[config.mk]
export PLATFORM = asap7
export DESIGN_NAME = uart_rx
export DESIGN_NICKNAME = d
export VERILOG_FILES = /design/src/rtl/uart_rx.sv
export SDC_FILE = /design/constraint.sdc
export NUM_CORES = 1
export LEC_CHECK = 0
export BUFFER_PORTS_ARGS = -buffer_cell BUFx2_ASAP7_75t_R
export CAP_MARGIN = 15
export CORE_MARGIN = 1
export CORE_UTILIZATION = 51
export CORNER = TC
export CTS_CLUSTER_DIAMETER = 10
export DETAILED_ROUTE_END_ITERATION = 6
export PLACE_DENSITY = 0.71
export SYNTH_ARGS = -nofsm -noshare
export SYNTH_HDL_FRONTEND = slang
export SYNTH_SLANG_ARGS = --single-unit
[constraint.sdc]
# times in ps, capacitances in fF
create_clock -name clk -period 450 [get_ports clk]
set_input_delay 22.5 -clock clk [delete_from_list [all_inputs] [get_ports clk]]
set_output_delay 22.5 -clock clk [all_outputs]
set_load 5 [all_outputs]
[src/rtl/uart_rx.sv]
// ============================================================================
//  Module   : uart_rx
//  Purpose  : 8N1-style UART receiver, mid-bit sampling, valid/ack hand-off
//  Revision : 1.0
// ============================================================================
`timescale 1ns/1ps
`default_nettype none

module uart_rx #(
  parameter int DATA_BITS = 8,
  parameter int BAUD      = 9600,
  parameter int SYS_CLK   = 12000000
) (
  input  logic                 clk,
  input  logic                 rst,
  input  logic                 enable,
  input  logic                 rx_wire,
  input  logic                 rx_ack,
  output logic [DATA_BITS-1:0] rx_data,
  output logic                 rx_valid,
  output logic                 frame_error,
  output logic                 overrun,
  output logic                 busy
);

  localparam int CLKS_PER_BIT = SYS_CLK / BAUD;
  localparam int HALF_BIT     = CLKS_PER_BIT / 2;
  localparam int CNT_W        = $clog2(CLKS_PER_BIT);

  localparam logic [CNT_W-1:0] C_CNT_FULL = CNT_W'(CLKS_PER_BIT - 1);
  localparam logic [CNT_W-1:0] C_CNT_HALF = CNT_W'(HALF_BIT - 1);
  localparam logic [CNT_W-1:0] C_CNT_ONE  = CNT_W'(1);
  localparam logic [3:0]       C_IDX_LAST = 4'(DATA_BITS - 1);
  localparam logic [3:0]       C_IDX_ONE  = 4'd1;

  typedef enum logic [1:0] {
    S_IDLE  = 2'd0,
    S_START = 2'd1,
    S_DATA  = 2'd2,
    S_STOP  = 2'd3
  } state_t;

  state_t                 state_q;
  logic [CNT_W-1:0]       cnt_q;
  logic [3:0]             idx_q;
  logic [DATA_BITS-1:0]   shift_q;
  logic                   rx_meta_q;
  logic                   rx_s_q;
  logic [DATA_BITS-1:0]   rx_data_q;
  logic                   rx_valid_q;
  logic                   frame_error_q;
  logic                   overrun_q;

  always_ff @(posedge clk or posedge rst) begin
    if (rst) begin
      state_q       <= S_IDLE;
      cnt_q         <= '0;
      idx_q         <= '0;
      shift_q       <= '0;
      rx_meta_q     <= 1'b1;
      rx_s_q        <= 1'b1;
      rx_data_q     <= '0;
      rx_valid_q    <= 1'b0;
      frame_error_q <= 1'b0;
      overrun_q     <= 1'b0;
    end else begin
      rx_meta_q     <= rx_wire;
      rx_s_q        <= rx_meta_q;
      frame_error_q <= 1'b0;

      // Ack clears first; a load later in this block overrides it in the same cycle.
      if (rx_ack) begin
        rx_valid_q <= 1'b0;
        overrun_q  <= 1'b0;
      end

      case (state_q)
        S_IDLE: begin
          if (enable && !rx_s_q) begin
            state_q <= S_START;
            cnt_q   <= '0;
          end
        end
        S_START: begin
          if (cnt_q == C_CNT_HALF) begin
            cnt_q <= '0;
            if (!rx_s_q) begin
              state_q <= S_DATA;
              idx_q   <= '0;
            end else begin
              state_q <= S_IDLE;
            end
          end else begin
            cnt_q <= cnt_q + C_CNT_ONE;
          end
        end
        S_DATA: begin
          if (cnt_q == C_CNT_FULL) begin
            cnt_q   <= '0;
            shift_q <= {rx_s_q, shift_q[DATA_BITS-1:1]};
            idx_q   <= idx_q + C_IDX_ONE;
            if (idx_q == C_IDX_LAST) begin
              state_q <= S_STOP;
            end
          end else begin
            cnt_q <= cnt_q + C_CNT_ONE;
          end
        end
        S_STOP: begin
          if (cnt_q == C_CNT_FULL) begin
            cnt_q   <= '0;
            state_q <= S_IDLE;
            if (rx_s_q) begin
              rx_data_q  <= shift_q;
              rx_valid_q <= 1'b1;
              if (rx_valid_q && !rx_ack) begin
                overrun_q <= 1'b1;
              end
            end else begin
              frame_error_q <= 1'b1;
            end
          end else begin
            cnt_q <= cnt_q + C_CNT_ONE;
          end
        end
        default: state_q <= S_IDLE;
      endcase
    end
  end

  assign rx_data     = rx_data_q;
  assign rx_valid    = rx_valid_q;
  assign frame_error = frame_error_q;
  assign overrun     = overrun_q;
  assign busy        = (state_q != S_IDLE);

endmodule

`default_nettype wire

### Word-level counts from Yosys, hierarchy flattened

Cells that the tools add are included.

* word-level logic and storage cells: 63
* output and inout bits: 12
* bits in registers: 38

* eq/ne operators: 12
* $add $sub $neg: 2
* mux-type cells: 27
* reductions and logical operators: 12

Operators with widths (number)
* 2-to-1 mux 11 bit: 3
* one-hot mux 11 bit (3 select lines): 1
* 2-to-1 mux 1 bit: 12
* 2-to-1 mux 2 bit: 6
* 2-to-1 mux 4 bit: 3
* != test 2 bit, second input constant: 6
* adder 11 x 1 -> 11 bit, second input constant: 1
* equality test 11 x 10 -> 1 bit, second input constant: 1
* equality test 11 bit, second input constant: 1
* one-hot mux 2 bit (4 select lines): 1
* one-hot mux 4 bit (2 select lines): 1
* AND reduction 5 bit: 1
* adder 4 x 1 -> 4 bit, second input constant: 1
* equality test 2 bit, second input constant: 2
* equality test 4 x 3 -> 1 bit, second input constant: 1
* AND reduction 4 bit: 1
* nonzero test 2 bit: 2
* AND reduction 3 bit: 1
* equality test 2 x 1 -> 1 bit, second input constant: 1
* logical AND 1 bit: 2
* logical NOT 1 bit: 2
* logical NOT 2 bit: 1
* AND reduction 2 bit: 1
* OR reduction 2 bit: 1

### Depth between registers and ports, before layout

Gate-level depths: netlist of run 1.

* depth after elaboration: 6
* gate-level depth with buffers: 7
* mapped depth without buffers: 5

### Worst setup path after synthesis of run 1

No wires, ideal clock.

* path kind: register -> register
* start: reg cnt_q[4]
* end: reg shift_q[1]
* arrival: 251.6 ps
* buffers on the path: 1
* library setup time: 28.0 ps
* required time: 422.0 ps
* clock period less this slack: 279.6 ps
* slack: 170.4 ps
* stages on the path, launching flop included: 7
* path through: DFFASRHQNx1 NAND2x1 OR5x1 OR3x1 BUFx3 AND2x2 AOI21x1

* longest elaborated chain between the ends: 2

Ends and longest elaborated chain
* start: declaration: line 44 `logic [CNT_W-1:0] cnt_q;`
* start signal: assignment: line 94 `cnt_q <= cnt_q + C_CNT_ONE;`
* start signal: assignment: line 106 `cnt_q <= cnt_q + C_CNT_ONE;`
* start signal: assignment: line 123 `cnt_q <= cnt_q + C_CNT_ONE;`
* equality test 11 bit: line 98 `if (cnt_q == C_CNT_FULL) begin`
* AND reduction 2 bit (no line)
* end signal: assignment: line 100 `shift_q <= {rx_s_q, shift_q[DATA_BITS-1:1]};`
* end: declaration: line 46 `logic [DATA_BITS-1:0] shift_q;`

Every way passes these cells.
A chain may end at the register's enable or synchronous reset.

### Worst setup path after layout of run 1

* start: reg cnt_q[2]
* end: reg rx_data_q[6], in the netlist rx_data[6]

* longest elaborated chain between the ends: 2

Ends and longest elaborated chain
* equality test 11 bit: line 110 `if (cnt_q == C_CNT_FULL) begin`
* AND reduction 3 bit (no line)
* end signal: assignment: line 114 `rx_data_q <= shift_q;`
* end: declaration: line 49 `logic [DATA_BITS-1:0] rx_data_q;`

Every way passes these cells.

==> metrics.txt, run 1 <==
Core Region=51.2 µm²; main combinational cell family by area after synthesis=simple AND/OR/NAND/NOR gates; WL per Instance=around 1.4 µm; WP data arrival=roughly 350 ps; CP peak stage delay=around 85 ps; Post-Syn Area per Cell=approximately 0.15 µm²; switching power=0.0619 mW; Commonest cells post-synth=DFFASRHQNx1, INVx1, AND2x2; Yosys top cell by area=DFFASRHQNx1; sw frac=roughly 34%; # port buffers=16; nets@finish=about 250; WHS Endpoint=overrun; Num CTS Buffers=5; Internal=roughly 0.12 mW; later-pin clock latency in the skew report=53 ps; R2R depth=5; Initial Utilization=between 50 and 60%; vias in the first global route=~1600; hold depth=4; full die area=approximately 87 µm²; Critical path buffers and inverters=0; clock-pin slew on the worst setup and hold paths=36 ps; CTS max path bufs=2; Max Fclk=~3.1 GHz; Critical Path RT=484 ps; Synth Register Bits=38; R2R Path End=rx_data[6]; final setup TNS=0 ps; worst setup path class=reg -> reg; I/O pin count=17; Die Span X=9.35 µm; Slowest cell on crit path=OR5x1; RSZ-0062 raised after global routing=no; first-pass GRT wire length=between 700 and 800 µm; Tcrit/Tclk final=between 70% and 80%; final WL=423 µm; Hold WS=7.61 ps; post-synthesis compound-gate area fraction=14.6%; final number of hold-violating endpoints=0; Clock Skew=between 5 and 6 ps; CP top delay family=simple AND/OR/NAND/NOR gates; Hold Crit Start=rx_ack; Reg2Reg Launch Point=cnt_q[2]; part of the power in registers=between 40% and 50%; post-CTS setup buffer count=0; pin count of the biggest net entering global routing=25; Leak=between 20 and 25 nW; n_diodes=0; GRT Total Usage=6.36%; GP Congestion=approximately 0.54; Finish-stage setup viols=0; Seq/Total Area, Yosys=a little over half; top_reg_cell synth=DFFASRHQNx1; Post-DP HPWL=about 300 µm; post-synthesis xor/xnor area fraction=under 10%; Synth Warn #=1; Cell variety after synth=26; total power=0.184 mW; Die Y=around 9.3 µm; area of the mapped netlist=27.5 µm²; post-synthesis adder-cell area fraction=0%; Core Util, Final=between 60 and 70%; startpoint types=flop; clock root buffer=BUFx2; crit path cell chain=NAND2x1 > OR4x1 > OR5x1 > AND2x2 > AOI21x1; Max-slew headroom=a little over a third; CTS tree=built; Logic pwr share=20.5%; fraction of layout cells with a size suffix above 1=28.9%; CTS resizes=0; cell with the most instances after synthesis=DFFASRHQNx1; via count=1730; fillcell total=approximately 270; ANT nets after route=0; row count=26; H-tree Lvls=2; Peak supply drop=0.00129 V; Vias/cell=a little under 6; status=finished, final reports clean; post-synthesis simple-gate area fraction=a little under a quarter; min-delay worst type=in -> reg; number of DRC markers in iteration 0=60; clock share of power=33.6%; Worst R2R Setup Slack=about 130 ps; Area growth, synth to finish=18.3%; Initial DRT Pass Iterations=4; CP endpoint kind=flop; Worst Tran Pin Value=a little over 200 ps; post-synth top area share=a little over half; largest cells by area after synthesis=DFFASRHQNx1, AND2x2, AOI21x1, INVx1, AND3x1; pins over their slew limit=0; synthesized netlist cell count=between 150 and 200; CTS Sinks=38; gr ovfl total=0; Max-Cap Viols=0; CP Max Fanout=10; Post-route DRC=0; P per Cell Area=approximately 5700 nW/µm²; Async SR Flop Fraction=100%; Period minus WS final=318 ps
timing repair:
item	in CTS	in global routing
setup endpoints to repair	0	0
endpoints found under the hold margin	3	0
hold buffers	5	0
layout by cell type, fill, tap and decap left out, drive strengths merged:
cell / n
AND3: 11
AO211: 1
TIEHI: 38
NOR2: 5
AND2: 25
NAND2: 9
OR2: 2
OR4: 8
XOR2: 4
XNOR2: 2
BUF: 29
OR3: 7
OAI21: 4
AOI21: 16
NOR3: 1
OA31: 1
AO21: 8
DFFASRHQN: 38
OR5: 2
INV: 26
OA211: 2
OA21: 3
how the worst max path moves through the flow:
| stage | startpoint | to | slack [ps] | depth (start not counted) |
|---|---|---|---|---|
| finish | cnt_q[2] | rx_data[6] | 132 | 5 |
| global route | cnt_q[2] | rx_data[6] | 125 | 5 |
| CTS | cnt_q[2] | rx_data[6] | 132 | 5 |
| detailed placement | cnt_q[2] | rx_data[6] | 137 | 5 |
| global placement | cnt_q[2] | rx_data[4] | 140 | 5 |
| floorplan | cnt_q[4] | shift_q[1] | 170 | 6 |
power groups by stage:
stage | Sequential [mW] | Combinational, mW | Clock, mW
after floorplan | 0.0855 | 0.0338 | 0
after global routing | 0.0855 | 0.0398 | 0.0654
after detailed placement | 0.0870 | 0.0368 | 0
final | 0.0847 | 0.0379 | 0.0619
after CTS | 0.0847 | 0.0378 | 0.0628
after global placement | 0.0867 | 0.0370 | 0
metrics by stage:
step,instances,setup WS (ps),area (µm²)
5_1_grt,294,125,32.6
3_5_place_dp,282,137,31.4
2_1_floorplan,218,170,29.2
3_3_place_gp,282,140,31.4
4_1_cts,294,132,32.6
6_report,294,132,32.6
state kept, by name, indices dropped and copies added (netlist names):
register,flops
rx_s_q,1
frame_error,1
rx_valid,1
overrun,1
rx_meta_q,1
rx_data,8
shift_q,8
idx_q,4
cnt_q,11
state_q,2
worst min-delay path, cell delays in order:
cell    delay, ps
BUFx2          13
BUFx2          16
BUFx2          20
NOR2x2         10
metal layers:
| metal | vias up | routed length [µm] | track usage [%] | share of wire, % |
|---|---|---|---|---|
| M7 | - | 0 | 0 | 0 |
| M6 | 0 | 0 | 0 | 0 |
| M5 | 0 | 9 | 1.96 | 2.1 |
| M4 | 11 | 29 | 2.63 | 6.9 |
| M3 | 68 | 221 | 12.6 | 52 |
| M2 | 978 | 162 | 13.9 | 38 |
| M1 | 673 | - | - | - |
layout make-up:
type / instances / area [µm²] / area share, %
Inverter: 26 / 1.14 / 3.49
Tie cell: 38 / 1.66 / 5.10
Clock buffer: 7 / 0.773 / 2.37
Timing Repair Buffer: 22 / 1.62 / 4.97
Tap cell: 52 / 1.52 / 4.65
Sequential cell: 38 / 14.4 / 44.2
Multi-Input combinational cell: 111 / 11.5 / 35.2
kinds of logic (layout without fill, tap and decap cells):
kind of cell           Yosys count  count (layout)
AND/OR/NAND/NOR                 70              70
flip-flops                      38              38
buffers and inverters           31              55
AO/OA/AOI/OAI                   35              35
XOR/XNOR                         6               6
other                            1              38
Note: power is estimated with default switching activity, not from simulation.
==> run 2, diff against run 1 <==
clock period = 330 ps   (was 450 ps; I/O delays follow)
==> metrics.txt, run 2 (synthesized netlist as in run 1, its figures left out) <==
status=finished, final reports clean; Period minus WS final=slightly above 300 ps; Area growth, synth to finish=21.0%; Clock Skew=between 4 and 5 ps; clock share of power=roughly a third; GP Congestion=0.546; RSZ-0062 raised after global routing=no; nets@finish=between 200 and 300; M2 WL=153 µm; final WL=~410 µm; CTS resizes=0; design area=~33 µm²; CP endpoint kind=flop; worst setup path class=reg -> reg; pins over their slew limit=0; clock root buffer=BUFx2; Vias/cell=between 5 and 6; Hold WS=about 3.2 ps; routed length on M3=~210 µm; Finished Layout Cells=a little over 300; M4 Wirelength=about 34 µm; number of DRC markers in iteration 0=21; Die Y=between 9 and 10 µm; WP data arrival=340 ps; Max-slew headroom=about 55%; Max-Cap Viols=0; Core Region=roughly 50 µm²; CTS max path bufs=2; Internal=0.174 mW; Post-DP HPWL=between 300 and 400 µm; switching power=0.0844 mW; final number of hold-violating endpoints=0; most frequent cells in the layout=DFFASRHQNx1, TIEHIx1, BUFx2; vias in the first global route=roughly 1600; P per Cell Area=7760 nW/µm²; gr ovfl total=0; clock-pin slew on the worst setup and hold paths=33 ps; part of the power in registers=42.2%; dpl cells=between 200 and 300; GRT Total Usage=roughly 6.3%; CTS tree=built; startpoint types=flop; CP Max Fanout=10; fraction of layout cells with a size suffix above 1=31.5%; sw frac=32.7%; CTS Sinks=38; placed cell area=roughly 32 µm²; Max Fclk=3.29 GHz; # port buffers=16; Critical Path RT=~370 ps; via count=1748; Worst Tran Pin Value=roughly 140 ps; first-pass GRT wire length=a little over 700 µm; Tcrit/Tclk final=~92%; row count=26; fillcell total=270; Die Span X=9.35 µm; final setup TNS=0 ps; Peak supply drop=~0.0023 V; n_diodes=0; WL per Instance=about 1.3 µm; min-delay worst type=in -> reg; ANT nets after route=0; full die area=around 90 µm²; Finish-stage setup viols=0; H-tree Lvls=2; Leak=approximately 24 nW; Initial DRT Pass Iterations=3; later-pin clock latency in the skew report=approximately 52 ps; Initial Utilization=a little over half; pin count of the biggest net entering global routing=23; Logic pwr share=between 20% and 30%; largest register by flop count=cnt_q; Post-route DRC=0; I/O pin count=17; Num CTS Buffers=5; max FFs per register=11
-- run 2: changes by cell type in the layout (fill, tap and decap cells not counted) --
cell and change:
BUFx10 -1, BUFx2 +2, BUFx3 +7, BUFx8 +1
-- run 2: final cells by class --
cell class              count  area, µm²  area share [%]
well taps                  52       1.52            4.55
inverters                  26       1.14            3.41
flip-flops and latches     38       14.4            43.2
clock buffers               8      0.816            2.45
tie cells                  38       1.66            4.99
repair buffers             30       2.30            6.91
multi-input cells         111       11.5            34.4
-- run 2: metrics by stage --
step	utilization [%]	setup slack [ps]	total power, mW
final	65.1	26.5	0.259
after global routing	65.1	18.8	0.267
after CTS	65.1	27.7	0.260
after detailed placement	62.6	28.4	0.177
after global placement	62.6	33.5	0.176
after floorplan	-	50.4	0.163
-- run 2: power by group through the flow --
stage	logic (mW)	clock network [mW]	registers, mW
2_1_floorplan	0.0461	0	0.117
3_3_place_gp	0.0641	0	0.112
3_5_place_dp	0.0646	0	0.112
4_1_cts	0.0660	0.0845	0.109
5_1_grt	0.0692	0.0882	0.110
6_report	0.0657	0.0837	0.109
-- run 2: worst paths after layout --
path                       startpoint        to  cells after the start  slack (ps)
max                          cnt_q[7]   overrun                      4          26
min                            rx_ack   overrun                      4           3
max reg2reg                  cnt_q[7]   overrun                      4          26
min reg2reg                 rx_meta_q    rx_s_q                      1          46
max in group asynchronous         rst  idx_q[2]                      4         222
min in group asynchronous         rst  cnt_q[6]                      3           8
-- run 2: worst max-delay path: stages (launching register included) --
cell and delay (ps):
DFFASRHQNx1 80, OR5x1 70, OR5x1 84, OA21x2 43
NOR2x2 10
-- run 2: metal layers --
| metal | part of all wire, % | track usage, % | vias up |
|---|---|---|---|
| M7 | 0 | 0 | - |
| M1 | - | - | 690 |
| M4 | 8.3 | 2.20 | 12 |
| M5 | 2.7 | 2.30 | 0 |
| M2 | 37 | 13.6 | 968 |
| M6 | 0 | 0 | 0 |
| M3 | 51 | 12.6 | 78 |
-- run 2: repair_timing --
item                                   CTS  global route
endpoints found under the hold margin   17             0
hold buffers                             6             0
setup buffers                            0             0
==> run 3, diff against run 2 <==
CELL_PAD_IN_SITES_DETAIL_PLACEMENT = 1   (was unset)
CELL_PAD_IN_SITES_GLOBAL_PLACEMENT = 2   (was unset)
CORE_UTILIZATION = 41   (was 51)
PLACE_DENSITY = unset   (was 0.71)
PLACE_DENSITY_LB_ADDON = 0.1   (was unset)
==> metrics.txt, run 3 (synthesized netlist as in run 1, its figures left out) <==
clock root buffer=BUFx2; total power=0.253 mW; via count=between 1500 and 2000; Critical Path RT=368 ps; Clock Skew=4.80 ps; CP peak stage delay=81 ps; Core Region=~66 µm²; Die Span X=between 10 and 15 µm; Initial Utilization=between 40% and 50%; largest register by flop count=cnt_q; n_diodes=0; crit path cell chain=INVx1 > OR4x1 > OR5x2 > OA21x2 > NOR2x2 > BUFx2; # port buffers=16; min-delay worst type=in -> async; Max Fclk=between 3 and 4 GHz; Worst Tran Pin Value=around 140 ps; routed length on M3=264 µm; Core Util, Final=between 50% and 60%; H-tree Lvls=2; I/O pin count=17; full die area=approximately 100 µm²; Post-DP HPWL=approximately 370 µm; Post-route DRC=0; WP data arrival=about 350 ps; dpl cells=approximately 300; CTS max path bufs=2; row count=30; nets@finish=259; Area growth, synth to finish=22.8%; RSZ-0062 raised after global routing=no; worst setup path class=reg -> reg; ANT nets after route=0; Peak supply drop=0.00213 V; final setup TNS=0 ps; WL per Instance=1.54 µm; M2 WL=about 190 µm; Period minus WS final=316 ps; fraction of layout cells with a size suffix above 1=approximately 33%; GP Congestion=0.489; Num CTS Buffers=5; Finish-stage setup viols=0; M4 Wirelength=27 µm; CTS tree=built; Initial DRT Pass Iterations=3; max FFs per register=11; pin count of the biggest net entering global routing=25; pins over their slew limit=0; later-pin clock latency in the skew report=about 54 ps; Die Y=approximately 10 µm; Slowest cell on crit path=OR5x2; GRT Total Usage=between 6 and 7%; gr ovfl total=0; final WL=~490 µm; startpoint types=flop; Tcrit/Tclk final=roughly 96%; post-CTS setup buffer count=0; clock-pin slew on the worst setup and hold paths=between 30 and 40 ps; CP Max Fanout=10; P per Cell Area=around 7500 nW/µm²; Finished Layout Cells=~320; Hold WS=approximately 4.6 ps; most frequent cells in the layout=DFFASRHQNx1, TIEHIx1, BUFx2; CTS Sinks=38; CP endpoint kind=flop; Vias/cell=approximately 5.7; final number of hold-violating endpoints=0; vias in the first global route=between 1500 and 2000; fillcell total=~450; number of DRC markers in iteration 0=25; Max-slew headroom=55.7%; Max-Cap Viols=0; first-pass GRT wire length=approximately 810 µm; R2R depth=6; status=finished, final reports clean; Leak=about 25 nW
[run 3: cell count changes in the layout (fill, tap and decap cells not counted), sizes merged]
cell and change:
BUF +2, INV +2
[run 3: power breakdown]
group,switching (mW),internal (mW)
clock network,0.0468,0.0281
logic,0.0347,0.0363
registers,0.00868,0.0988
[run 3: area by class of cell]
type / instances / area (µm²) / share of cell area, %
inverters: 26 / 1.14 / 3.36
flip-flops and latches: 38 / 14.4 / 42.6
multi-input cells: 111 / 11.5 / 34.0
clock buffers: 6 / 0.539 / 1.60
repair buffers: 34 / 2.68 / 7.93
well taps: 60 / 1.75 / 5.17
clock inverters: 2 / 0.146 / 0.431
tie cells: 38 / 1.66 / 4.92
[run 3: metal layers]
metal	share of wire [%]	track usage, %
M2	38	12.6
M3	54	13.8
M4	5.6	2.06
M5	1.6	1.72
M6	0	0
M7	0	0
[run 3: timing repair]
item | CTS | global route
endpoints found under the setup margin | 0 | 1
gates resized for setup | 0 | 1
hold buffers | 8 | 0
hold endpoints to repair | 15 | 0
[run 3: through the flow]
step / area (µm²) / worst slack (ps)
detailed placement: 32.5 / 23.9
CTS: 33.8 / 6.06
floorplan: 29.2 / 50.4
global route: 33.8 / 5.02
finish: 33.8 / 14.2
global placement: 32.5 / 26.9
[run 3: final timing paths]
path | slack (ps) | endpoint | from
min in group clk | 8 | rx_meta_q | rx_wire
worst min register to register | 47 | rx_s_q | rx_meta_q
max in group asynchronous | 237 | idx_q[2] | rst
worst max-delay path | 14 | overrun | cnt_q[8]
worst max register to register | 14 | overrun | cnt_q[8]
worst min-delay path | 5 | overrun | rst
[run 3: worst max-delay path, delay by kind of cell (launching register included)]
kind	cells	cell delay (ps)
simple gates	3	152
buf+inv	2	35
compound gates	1	38
flops	1	72
